--- src/rtl/snoop_pkg.sv ---
// snoop_pkg: shared encodings for the snooping coherence slice and write-back queue
package snoop_pkg;
  typedef enum logic [2:0] {
    INVALID  = 3'd0,
    SHARED   = 3'd1,
    MODIFIED = 3'd2
  } coh_state_e;
  typedef enum logic [2:0] {
    NONE    = 3'd0,
    RD_MISS = 3'd1,
    WR_MISS = 3'd2,
    INVAL   = 3'd3
  } bus_msg_e;
  localparam logic CACHE1 = 1'b0;
  localparam logic CACHE2 = 1'b1;
  typedef enum logic {
    IDLE = 1'b0,
    REQ  = 1'b1
  } drain_state_e;
endpackage

--- src/rtl/snoop_wb_fifo.sv ---
// wb_fifo: write-back entry storage with a 2-wide push port and a 1-wide pop port
module wb_fifo
  import snoop_pkg::*;
#(
  parameter int DEPTH = 4,
  parameter int TAG_W = 4,
  localparam int AW = $clog2(DEPTH),
  localparam int CW = AW + 1
) (
  input  logic             clk,
  input  logic             rst_n,
  input  logic [1:0]       push,
  input  logic [TAG_W-1:0] tag1,
  input  logic [TAG_W-1:0] tag2,
  input  logic             pop,
  output logic             head_id,
  output logic [TAG_W-1:0] head_tag,
  output logic [CW-1:0]    count,
  output logic [CW-1:0]    count_nxt
);
  logic [TAG_W:0] mem [DEPTH];
  logic [AW-1:0] wp, rp, wp2;
  assign wp2 = push[0] ? wp + AW'(1) : wp;
  assign count_nxt = count + CW'(push[0]) + CW'(push[1]) - CW'(pop);
  assign {head_id, head_tag} = mem[rp];
  // cache 1 lands first (closer to head); cache 2 takes the following slot when both push
  always_ff @(posedge clk) begin
    if (rst_n && push[0]) mem[wp] <= {CACHE1, tag1};
    if (rst_n && push[1]) mem[wp2] <= {CACHE2, tag2};
  end
  // pointers wrap modulo DEPTH; count tells full from empty
  always_ff @(posedge clk) begin
    if (!rst_n) begin
      wp <= '0;
      rp <= '0;
      count <= '0;
    end else begin
      wp <= wp + AW'(push[0]) + AW'(push[1]);
      rp <= rp + AW'(pop);
      count <= count_nxt;
    end
  end
endmodule

--- src/rtl/snoop_wb_queue.sv ---
// snoop_wb_queue: buffers coherence write-backs and drains them to memory over req/ack
module snoop_wb_queue
  import snoop_pkg::*;
#(
  parameter int DEPTH = 4,
  parameter int TAG_W = 4,
  localparam int CW = $clog2(DEPTH) + 1
) (
  input  logic             Clock,
  input  logic             Reset_n,
  input  logic [1:0]       WriteBack,
  input  logic [TAG_W-1:0] Tag1,
  input  logic [TAG_W-1:0] Tag2,
  output logic             Stall,
  output logic             MemReq,
  output logic             MemCacheId,
  output logic [TAG_W-1:0] MemTag,
  input  logic             MemAck,
  output logic [CW-1:0]    Count,
  output logic             DropErr
);
  drain_state_e state, state_nxt;
  logic [1:0] push;
  logic pop, head_id;
  logic [TAG_W-1:0] head_tag;
  logic [CW-1:0] count_nxt;
  assign push = Stall ? 2'b00 : WriteBack;
  assign pop = (state == REQ) && MemAck;
  wb_fifo #(.DEPTH(DEPTH), .TAG_W(TAG_W)) u_fifo (
    .clk(Clock),
    .rst_n(Reset_n),
    .push(push),
    .tag1(Tag1),
    .tag2(Tag2),
    .pop(pop),
    .head_id(head_id),
    .head_tag(head_tag),
    .count(Count),
    .count_nxt(count_nxt)
  );
  // drain FSM: request the head whenever idle with data, drop back to idle after each ack
  always_comb begin
    state_nxt = state;
    MemReq = state == REQ;
    MemCacheId = (state == REQ) ? head_id : 1'b0;
    MemTag = (state == REQ) ? head_tag : '0;
    state_nxt = (state == IDLE) ? ((Count != '0) ? REQ : IDLE) : (MemAck ? IDLE : REQ);
  end
  // state register plus registered stall (from post-edge occupancy) and sticky drop flag
  always_ff @(posedge Clock) begin
    if (!Reset_n) begin
      state <= IDLE;
      Stall <= 1'b0;
      DropErr <= 1'b0;
    end else begin
      state <= state_nxt;
      Stall <= count_nxt > CW'(DEPTH - 2);
      DropErr <= DropErr | (Stall & |WriteBack);
    end
  end
endmodule

--- config.mk ---
export PLATFORM = asap7
export DESIGN_NAME = snoop_wb_queue
export DESIGN_NICKNAME = d
export VERILOG_FILES = /design/src/rtl/snoop_pkg.sv /design/src/rtl/snoop_wb_fifo.sv /design/src/rtl/snoop_wb_queue.sv
export SDC_FILE = /design/constraint.sdc
export NUM_CORES = 1
export LEC_CHECK = 0
export ABC_AREA = 1
export BUFFER_PORTS_ARGS = -buffer_cell BUFx2_ASAP7_75t_R
export CORE_MARGIN = 1
export CORE_UTILIZATION = 47
export CORNER = TC
export CTS_CLUSTER_SIZE = 20
export DETAILED_ROUTE_END_ITERATION = 10
export GPL_TIMING_DRIVEN = 0
export PLACE_DENSITY = 0.66
export SLEW_MARGIN = 20
export SYNTH_ARGS = -nofsm -noshare
export SYNTH_HDL_FRONTEND = slang
export SYNTH_SLANG_ARGS = --single-unit
--- constraint.sdc ---
# times in ps, capacitances in fF
create_clock -name Clock -period 387 [get_ports Clock]
set_input_delay 116.1 -clock Clock [delete_from_list [all_inputs] [get_ports Clock]]
set_output_delay 116.1 -clock Clock [all_outputs]
set_load 2 [all_outputs]
==> impl_results.md, run 1 <==
* Outcome: finished, final reports clean
* Worst vdd ir at 2.509 mV
* Max-slew violations at 0
* Final period util at 0.9649
* Die Span X at 9.386 um
* Layout Skew at 3.502 ps
* TritonCTS clock tree: done
* Routed length on M3 at 202 um
* Pwr Density at 16480 nW/um2
* Synth top area share at 0.3411
* Clk slew on worst S/H paths at 29 ps
* Post-synth top area cell: DFFHQNx1
* Synth Flop Type: DFFHQNx1
* Post-CTS Setup Inserts at 0
* Utilization after layout at 0.5526
* Max-cap viol count at 0
* Clock sink total at 30
* Num CTS Buffers at 5
* Global-route wire length before repair at 747 um
* Max Fclk at 2.678 GHz
* Antenna Cells at 0
* Synth Register Bits at 30
* Via count at 1757
* Slew HR at 0.6857
* Design area at 29.58 um2
* Mean Syn Cell Area at 0.1233 um2
* RSZ-0062 raised after global routing: no
* Routed length on M2 at 199 um
* Remaining global-route overflow at 0
* Non-filler cells, final at 292
* Cell count along the critical path at 6
* Synthesized area at 25.65 um2
* CP endpoint kind: primary output
* Vias in the first global route at 1645
* I/O Buffers at 22
* Yosys synthesis warning count at 1
* Post-CTS Hold Fix Bufs at 0
* Placer Congestion at 0.5174
* Core ar. at 53.54 um2
* Dpl cell area at 28.82 um2
* Leak at 24.15 nW
* Hold Vio Cnt, Final at 0
* Vias per Instance at 6.017
* CP arrival at 257 ps
* CP Buf/Inv Count at 3
* CTS root buffer: BUFx2
* CP delay by family, top: buffers and inverters
* Layout cell share with drive strength beyond 1 at 0.2563
* Worst R2R Path Depth at 8
* Setup tns final at 0 ps
* Total power at 487.5 uW
* Largest cells by area after synthesis: DFFHQNx1, AOI21x1, NAND2x1, AO21x1, AND3x1
* Critical path class: reg -> out
* Post-synth ARST share at 0
* Layout area overhead at 15.35%
* Dpl cells at 284
* Seq/Total Area, Yosys at 0.3411
* Required time worst endpoint at 271 ps
* Critical path's slowest cell: DFFHQNx1
* Pre-CTS setup slack at 17.67 ps
* Synth cell types at 25
* Syn Nets at 224
* Final worst slack at 13.58 ps
* ANT nets after route at 0
* Largest net degree at the start of global routing at 11
* Latest clock arrival within the worst-skew pair at 50 ps
* Slowest cell delay on critical path at 66 ps
* DRT Pass-1 Iters at 2
* Site row count at 27
* DP HPWL at 356.3 um
* GRT Util Overall at 0.06699
* Syn Inst Count at 208
* Nets at 253
* H-Tree Depth at 2
* Worst-Margin Slew at 100.6 ps
* Crit path max fanout at 10
* Initial Util at 0.4790
* Critical path launch point type: register
* Fillers at 305
* Wire length on M4 at 25 um
* Clock tree buffer depth at 2
* Cell Chain, Critical Path: INVx1, BUFx2, AO21x1, AO21x1, AOI21x1, BUFx2
* Total die area at 88.10 um2
* Hold Path Class: reg -> reg
* IO Pins at 24
* Hold Slack at 50.77 ps
* Die Height at 9.386 um
* DRC at 0
* Final worst path period need at 373.4 ps
* Initial detailed-routing violation count at 18
* Hold-critical path depth at 1
* Final setup fails at 0
* Final WL at 447 um
* Wirelength per Cell at 1.531 um
* Cts repair resizes at 0
## cell usage in the layout (no fill, tap or decap), types with 2 or more instances in the layout
cell,instances
BUFx2,33
DFFHQNx1,30
AOI21x1,30
NAND2x1,28
INVx1,24
AO21x1,23
AND3x1,14
NOR2x1,10
AND2x2,10
OA21x2,6
OAI21x1,5
OAI22x1,4
NAND3x1,3
FAx1,3
NAND2x2,2
XOR2x2,2
## metal layers
layer | share of wire | vias to the layer above | GRT usage
M3 | 0.45 | 58 | 0.1162
M4 | 0.056 | 25 | 0.02282
M2 | 0.45 | 939 | 0.1638
M1 | - | 735 | -
M5 | 0.043 | 0 | 0.02678
M6 | 0 | 0 | 0
M7 | 0 | - | 0
## power breakdown
part           internal (mW)  switching, mW  total [mW]
Combinational         0.0996          0.132       0.231
Sequential             0.165         0.0281       0.193
Clock                 0.0311         0.0320      0.0631
Total                  0.296          0.192       0.488
## state kept, by name, indices dropped and copies added, names as in the netlist
name,flops
DropErr,1
MemReq,1
Stall,1
u_fifo.count,3
u_fifo.mem,20
u_fifo.rp,2
u_fifo.wp,2
## cell type report
cell class | count | area, um2 | area share
buffer | 7 | 0.5978 | 0.02021
clock buffer | 8 | 0.7582 | 0.02563
inverter | 26 | 1.225 | 0.04140
multi-input combinational | 145 | 15.08 | 0.5096
sequential | 30 | 8.748 | 0.2957
tap | 54 | 1.575 | 0.05323
timing repair buffer | 22 | 1.604 | 0.05421
## cells in the mapped netlist, types with 2 or more instances
cell type,instances
DFFHQNx1,30
BUFx2,5
FAx1,3
NAND2x1,28
NAND3x1,3
AOI21x1,30
NAND2x2,2
AND2x2,10
INVx1,24
OAI22x1,4
AND3x1,14
OAI21x1,5
AO21x1,23
OA21x2,6
NOR2x1,10
XOR2x2,2
## final timing paths
kind                                   start                          to  slack, ps
setup / recovery     u_fifo.rp[0]$_SDFF_PN0_                   MemTag[0]         14
setup reg to reg           MemReq$_SDFF_PN0_            Stall$_SDFF_PN0_         67
hold / removal    u_fifo.mem[2][0]$_DFFE_PP_  u_fifo.mem[2][0]$_DFFE_PP_         51
hold reg to reg   u_fifo.mem[2][0]$_DFFE_PP_  u_fifo.mem[2][0]$_DFFE_PP_         51
## logic make-up (layout without fill, tap and decap cells)
group	after synthesis	after routing	synth area share
simple gates	71	71	0.2609
compound gates	68	68	0.2843
buf+inv	33	63	0.07106
flops	30	30	0.3411
fa+ha+maj	3	3	0.02388
xor+xnor	3	3	0.01876
Note: power is estimated with default switching activity, not from simulation.
==> run 2: changes to the inputs <==
SETUP_SLACK_MARGIN = 30.0   (was unset)
==> impl_results.md, run 2 (synthesis gave the netlist of run 1 again) <==
* Outcome: finished, final reports clean (unchanged)
* Nets at 257 (was 253)
* Clk pwr share at 0.128 (was 0.129)
* Reg with most FFs: u_fifo.mem (unchanged)
* Largest net degree at the start of global routing at 11 (unchanged)
* Int Power at 300.2 uW (was 295.9 uW)
* RSZ-0062 raised after global routing: yes (was no)
* TritonCTS clock tree: done (unchanged)
* Most frequent cells in the layout: AOI21x1, DFFHQNx1, BUFx2 (was BUFx2, DFFHQNx1, AOI21x1)
* IO Pins at 24 (unchanged)
* Layout area overhead at 17.28% (was 15.35%)
* Top flop regs: u_fifo.mem (20), u_fifo.count (3) (unchanged)
* Placer Congestion at 0.5174 (unchanged)
* Remaining global-route overflow at 0 (unchanged)
* Flop pwr share at 0.392 (was 0.396)
* Layout Skew at 3.662 ps (was 3.502 ps)
* Global-route wire length before repair at 746 um (was 747 um)
* CP arrival at 233 ps (was 257 ps)
* CP Buf/Inv Count at 3 (unchanged)
* CTS root buffer: BUFx2 (unchanged)
* Required time worst endpoint at 271 ps (about the same)
* Die Span X at 9.386 um (unchanged)
* DP HPWL at 356.3 um (unchanged)
* Most used cell, CP: AO21x1
* ANT nets after route at 0 (unchanged)
* NetSw at 192.7 uW (was 191.6 uW)
* Clock sink total at 30 (unchanged)
* Vias in the first global route at 1644 (was 1645)
* CP delay by family, top: flip-flops (was buffers and inverters)
* H-Tree Depth at 2 (unchanged)
* Max-slew violations at 0 (unchanged)
* Final worst slack at 38.00 ps (was 13.58 ps)
* DRT Pass-1 Iters at 3 (was 2)
* Hold Vio Cnt, Final at 0 (unchanged)
* Cell Chain, Critical Path: INVx2, BUFx6f, AO21x1, AO21x1, AOI21x1, BUFx3 (was INVx1, BUFx2, AO21x1, AO21x1, AOI21x1, BUFx2)
* Via count at 1770 (was 1757)
* DRC at 0 (unchanged)
* Site row count at 27 (unchanged)
* Hold Slack at 51.06 ps (was 50.77 ps)
* GRT Util Overall at 0.06691 (was 0.06699)
* Most common cell after layout, fill and taps aside: AOI21x1 (was BUFx2)
* Fillers at 308 (was 305)
* I/O Buffers at 22 (unchanged)
* Slowest cell delay on critical path at 65 ps (was 66 ps)
* Final period util at 0.9018 (was 0.9649)
* Slew HR at 0.6859 (was 0.6857)
* Pre-CTS setup slack at 17.67 ps (unchanged)
* Setup tns final at 0 ps (unchanged)
* Antenna Cells at 0 (unchanged)
* Total power at 493.0 uW (was 487.5 uW)
* Core ar. at 53.54 um2 (unchanged)
* Comb pwr share at 0.480 (was 0.474)
* CP endpoint kind: primary output (unchanged)
* Die Height at 9.386 um (unchanged)
* Latest clock arrival within the worst-skew pair at 50 ps (about the same)
* Critical path launch point type: register (unchanged)
* Worst vdd ir at 2.557 mV (was 2.509 mV)
* Worst-Margin Slew at 100.5 ps (was 100.6 ps)
* Critical path's slowest cell: DFFHQNx1 (unchanged)
* Clock tree buffer depth at 2 (unchanged)
* Num CTS Buffers at 5 (unchanged)
* Total die area at 88.10 um2 (unchanged)
* Pwr Density at 16390 nW/um2 (was 16480 nW/um2)
* Sw frac at 0.3910 (was 0.3931)
* Max Fclk at 2.865 GHz (was 2.678 GHz)
* Critical path class: reg -> out (unchanged)
* Final WL at 452 um (was 447 um)
* Layout cell share with drive strength beyond 1 at 0.2769 (was 0.2563)
* Final worst path period need at 349.0 ps (was 373.4 ps)
* Final setup fails at 0 (unchanged)
* Utilization after layout at 0.5618 (was 0.5526)
* Hold Path Class: reg -> reg (unchanged)
* Max-cap viol count at 0 (unchanged)
* Max reg flops at 20 (unchanged)
* Initial Util at 0.4790 (unchanged)
* Vias per Instance at 5.980 (was 6.017)
* Leak at 25.30 nW (was 24.15 nW)
* Crit path max fanout at 5 (was 10)
* Clk slew on worst S/H paths at 29 ps (about the same)
* Initial detailed-routing violation count at 28 (was 18)
* Wirelength per Cell at 1.527 um (was 1.531 um)
[run 2: stage by stage]
| stage | std cells | instance area [um2] |
|---|---|---|
| 3_3_place_gp | 284 | 28.82 |
| 2_1_floorplan | 208 | 25.65 |
| 5_1_grt | 296 | 30.08 |
| 4_1_cts | 294 | 29.85 |
| 6_report | 296 | 30.08 |
| 3_5_place_dp | 284 | 28.82 |
[run 2: cell type report]
| cell class | instances | area [um2] | share of cell area |
|---|---|---|---|
| Multi-Input combinational cell | 145 | 15.08 | 0.5012 |
| Tap cell | 54 | 1.575 | 0.05235 |
| Timing Repair Buffer | 26 | 1.983 | 0.06592 |
| Inverter | 26 | 1.239 | 0.04120 |
| Clock buffer | 8 | 0.7582 | 0.02521 |
| Sequential cell | 30 | 8.763 | 0.2913 |
| Buffer | 7 | 0.6853 | 0.02278 |
[run 2: layer usage]
| layer | wire length, um | vias up | part of all wire | GRT usage |
|---|---|---|---|---|
| M1 | - | 743 | - | - |
| M2 | 199 | 947 | 0.44 | 0.1647 |
| M3 | 210 | 57 | 0.46 | 0.1151 |
| M4 | 24 | 23 | 0.053 | 0.02282 |
| M5 | 18 | 0 | 0.040 | 0.02678 |
| M6 | 0 | 0 | 0 | 0 |
| M7 | 0 | - | 0 | 0 |
[run 2: final timing paths]
kind                              startpoint                         end  slack [ps]  depth (start not counted)
setup reg to reg           MemReq$_SDFF_PN0_            Stall$_SDFF_PN0_          67                          8
hold reg to reg   u_fifo.mem[2][0]$_DFFE_PP_  u_fifo.mem[2][0]$_DFFE_PP_          51                          1
setup / recovery     u_fifo.rp[0]$_SDFF_PN0_                   MemTag[0]          38                          6
hold / removal    u_fifo.mem[2][0]$_DFFE_PP_  u_fifo.mem[2][0]$_DFFE_PP_          51                          1
[run 2: repair_timing]
| action | 4_1_cts | 5_1_grt |
|---|---|---|
| gates cloned | 0 | 1 |
| hold buffers | 0 | 0 |
| setup buffers | 2 | 1 |
| gates resized for setup | 3 | 5 |
| hold endpoints to repair | 0 | 0 |
| endpoints found under the setup margin | 5 | 3 |
[run 2: power by group through the flow]
stage / logic (mW) / clock network [mW] / registers (mW)
detailed placement: 0.232 / 0 / 0.198
global placement: 0.231 / 0 / 0.198
global route: 0.249 / 0.0667 / 0.196
CTS: 0.235 / 0.0642 / 0.193
floorplan: 0.200 / 0 / 0.193
finish: 0.237 / 0.0630 / 0.193
[run 2: worst register-to-register path, stage by stage, from the launching register on]
cell      delay, ps
DFFHQNx1         53
BUFx2            33
INVx1            22
NAND2x1          30
XNOR2x2          45
FAx1             30
FAx1             56
NOR2x1           19
AO21x1           23
==> run 3: changes to the inputs <==
SYNTH_HIERARCHICAL = 1   (was unset)
SYNTH_MINIMUM_KEEP_SIZE = 0   (was unset)
==> impl_results.md, run 3 <==
* Slowest cell delay on critical path at 70 ps (was 65 ps)
* Non-filler cells, final at 321 (was 296)
* Utilization after layout at 0.5656 (was 0.5618)
* Max-cap viol count at 0 (unchanged)
* Worst R2R Path Depth at 10 (was 8)
* Layout cell share with drive strength beyond 1 at 0.3434 (was 0.2769)
* H-Tree Depth at 2 (unchanged)
* Cell Chain, Critical Path: INVx2, BUFx6f, AO21x1, AO21x1, NAND2x1, AND2x2, BUFx3 (was INVx2, BUFx6f, AO21x1, AO21x1, AOI21x1, BUFx3)
* Layout area overhead at 17.28% (about the same)
* Placer Congestion at 0.5200 (was 0.5174)
* Final worst path period need at 365.3 ps (was 349.0 ps)
* DRT Pass-1 Iters at 4 (was 3)
* CTS root buffer: BUFx2 (unchanged)
* Wirelength per Cell at 1.414 um (was 1.527 um)
* Final worst slack at 21.67 ps (was 38.00 ps)
* Max-slew violations at 0 (unchanged)
* WHS Endpoint: DropErr$_SDFF_PN0_ (was u_fifo.mem[2][0]$_DFFE_PP_)
* Leak at 28.25 nW (was 25.30 nW)
* Hold Vio Cnt, Final at 0 (unchanged)
* Clock tree buffer depth at 2 (unchanged)
* Hold-critical path depth at 1 (unchanged)
* Worst vdd ir at 3.043 mV (was 2.557 mV)
* Seq/Total Area, Yosys at 0.3151 (was 0.3411)
* Critical R2R Launch: MemReq$_SDFF_PN0_ (unchanged)
* Remaining global-route overflow at 0 (unchanged)
* Initial detailed-routing violation count at 6 (was 28)
* Largest net degree at the start of global routing at 11 (unchanged)
* Pwr Density at 16730 nW/um2 (was 16390 nW/um2)
* TritonCTS clock tree: done (unchanged)
* Max Fclk at 2.737 GHz (was 2.865 GHz)
* Worst-Margin Slew at 75.92 ps (was 100.5 ps)
* Site row count at 28 (was 27)
* Synth Register Bits at 30 (unchanged)
* Hold Slack at 52.25 ps (was 51.06 ps)
* Reg-to-reg critical path endpoint: Stall$_SDFF_PN0_ (unchanged)
* Slew HR at 0.7628 (was 0.6859)
* Global-route wire length before repair at 749 um (was 746 um)
* Dpl cell area at 31.07 um2 (was 28.82 um2)
* Most used cell, CP: AO21x1 (unchanged)
* Nets at 280 (was 257)
* Layout Skew at 3.906 ps (was 3.662 ps)
* Top flop regs: u_fifo/mem (20), u_fifo/count (3) (was u_fifo.mem (20), u_fifo.count (3))
* Clock sink total at 30 (unchanged)
* Synth top area share at 0.3151 (was 0.3411)
* ANT nets after route at 0 (unchanged)
* Dpl cells at 308 (was 284)
* Reg with most FFs: u_fifo/mem (was u_fifo.mem)
* Core ar. at 57.56 um2 (was 53.54 um2)
* Synth Flop Type: DFFHQNx1 (unchanged)
* Largest cells by area after synthesis: DFFHQNx1, AOI21x1, NAND2x1, AND2x2, AO21x1 (was DFFHQNx1, AOI21x1, NAND2x1, AO21x1, AND3x1)
* Post-synth top area cell: DFFHQNx1 (unchanged)
* Critical path class: reg -> out (unchanged)
* Syn Nets at 245 (was 224)
* GRT Util Overall at 0.06568 (was 0.06691)
* Via count at 1783 (was 1770)
* Mean Syn Cell Area at 0.1212 um2 (was 0.1233 um2)
* Synth cell types at 26 (was 25)
* Synthesized area at 27.76 um2 (was 25.65 um2)
* Most frequent cells after synthesis: INVx1, NAND2x1, DFFHQNx1 (was AOI21x1, DFFHQNx1, NAND2x1)
* Latest clock arrival within the worst-skew pair at 51 ps (was 50 ps)
* Pre-CTS setup slack at 1.925 ps (was 17.67 ps)
* Die Height at 9.685 um (was 9.386 um)
* Hold Crit Start: DropErr$_SDFF_PN0_ (was u_fifo.mem[2][0]$_DFFE_PP_)
* Vias per Instance at 5.555 (was 5.980)
* Die Span X at 9.685 um (was 9.386 um)
* Design area at 32.56 um2 (was 30.08 um2)
* I/O Buffers at 23 (was 22)
* CP endpoint kind: primary output (unchanged)
* CP arrival at 249 ps (was 233 ps)
* Total power at 544.7 uW (was 493.0 uW)
* R2R setup slack at 69 ps (was 67 ps)
* Max reg flops at 20 (unchanged)
* Initial Util at 0.4823 (was 0.4790)
* Setup tns final at 0 ps (unchanged)
* Crit path max fanout at 6 (was 5)
* Syn Inst Count at 229 (was 208)
* Final period util at 0.9440 (was 0.9018)
* Antenna Cells at 0 (unchanged)
* DRC at 0 (unchanged)
* Total die area at 93.80 um2 (was 88.10 um2)
* Num CTS Buffers at 5 (unchanged)
* IO Pins at 24 (unchanged)
* Post-synth ARST share at 0 (unchanged)
* Final WL at 454 um (was 452 um)
* Hold Path Class: reg -> reg (unchanged)
* Most common cell after layout, fill and taps aside: NAND2x1 (was AOI21x1)
* Outcome: finished, final reports clean (unchanged)
* Final setup fails at 0 (unchanged)
* Critical path's slowest cell: DFFHQNx1 (unchanged)
* Yosys synthesis warning count at 33 (was 1)
* RSZ-0062 raised after global routing: yes (unchanged)
* Vias in the first global route at 1738 (was 1644)
* Most frequent cells in the layout: NAND2x1, INVx1, DFFHQNx1 (was AOI21x1, DFFHQNx1, BUFx2)
* Required time worst endpoint at 271 ps (about the same)
* DP HPWL at 370.1 um (was 356.3 um)
* Clk slew on worst S/H paths at 30 ps (was 29 ps)
* Critical path launch point type: register (unchanged)
==> run 3: changes by cell type after synthesis, moves of 3 or more <==
cell,change
NAND3x1,-3
NOR2x2,+4
INVx2,+3
AND4x1,+5
INVx1,+9
AND3x1,-9
NAND2x2,+6
AOI21x1,-4
AND2x2,+12
NAND2x1,+5
OA21x2,-3
NOR2x1,-4
==> run 3: worst max-delay path, delay by kind of cell, from the launching register on <==
kind / cells / cell delay [ps]
AOI/OAI and AO/OA: 2 / 45
and+or+nand+nor: 2 / 30
buffers and inverters: 3 / 54
DFF: 1 / 70
==> run 3: timing repair <==
| item | 4_1_cts | 5_1_grt |
|---|---|---|
| endpoints found under the setup margin | 5 | 5 |
| endpoints found under the hold margin | 0 | 0 |
| hold buffers | 0 | 0 |
| gates resized for setup | 10 | 0 |
| setup buffers | 5 | 0 |
==> run 3: power breakdown <==
part,total [mW],leakage [nW],internal (mW),switching [mW]
Clock,0.0643,0.853,0.0311,0.0332
Combinational,0.284,20.6,0.131,0.152
Sequential,0.197,6.83,0.166,0.0307
Total,0.545,28.3,0.328,0.216
==> run 3: area by class of cell <==
class	count	area, um2
fillers	344	25.00
multi-input cells	154	16.34
flip-flops and latches	30	8.748
repair buffers	28	2.245
inverters	39	1.881
well taps	56	1.633
plain buffers	6	0.9477
clock buffers	8	0.7582
==> run 3: how the worst max path moves through the flow <==
| stage | from | end | slack, ps | cells after the start |
|---|---|---|---|---|
| 5_1_grt | u_fifo/rp[0]$_SDFF_PN0_ | MemTag[3] | 12 | 7 |
| 4_1_cts | u_fifo/rp[0]$_SDFF_PN0_ | MemTag[2] | 20 | 7 |
| 3_3_place_gp | MemAck | Stall$_SDFF_PN0_ | 4 | 12 |
| 3_5_place_dp | MemAck | Stall$_SDFF_PN0_ | 2 | 12 |
| 2_1_floorplan | MemAck | Stall$_SDFF_PN0_ | 31 | 11 |
| 6_report | u_fifo/rp[0]$_SDFF_PN0_ | MemTag[2] | 22 | 7 |
==> run 3: cells by family after synthesis <==
group                      share of synthesized area
AOI/OAI and AO/OA                             0.2285
xor gates and xnor gates                     0.02311
adders and majority gates                    0.02206
buffers and inverters                        0.09611
DFF                                           0.3151
and+or+nand+nor                               0.3151
==> run 3: layer usage <==
metal  vias to the layer above  wire length, um  track usage
M1                         787                -            -
M2                         927              207       0.1545
M3                          50              208       0.1219
M4                          19               22      0.02162
M5                           0               15      0.02302
M6                           0                0            0
M7                           -                0            0
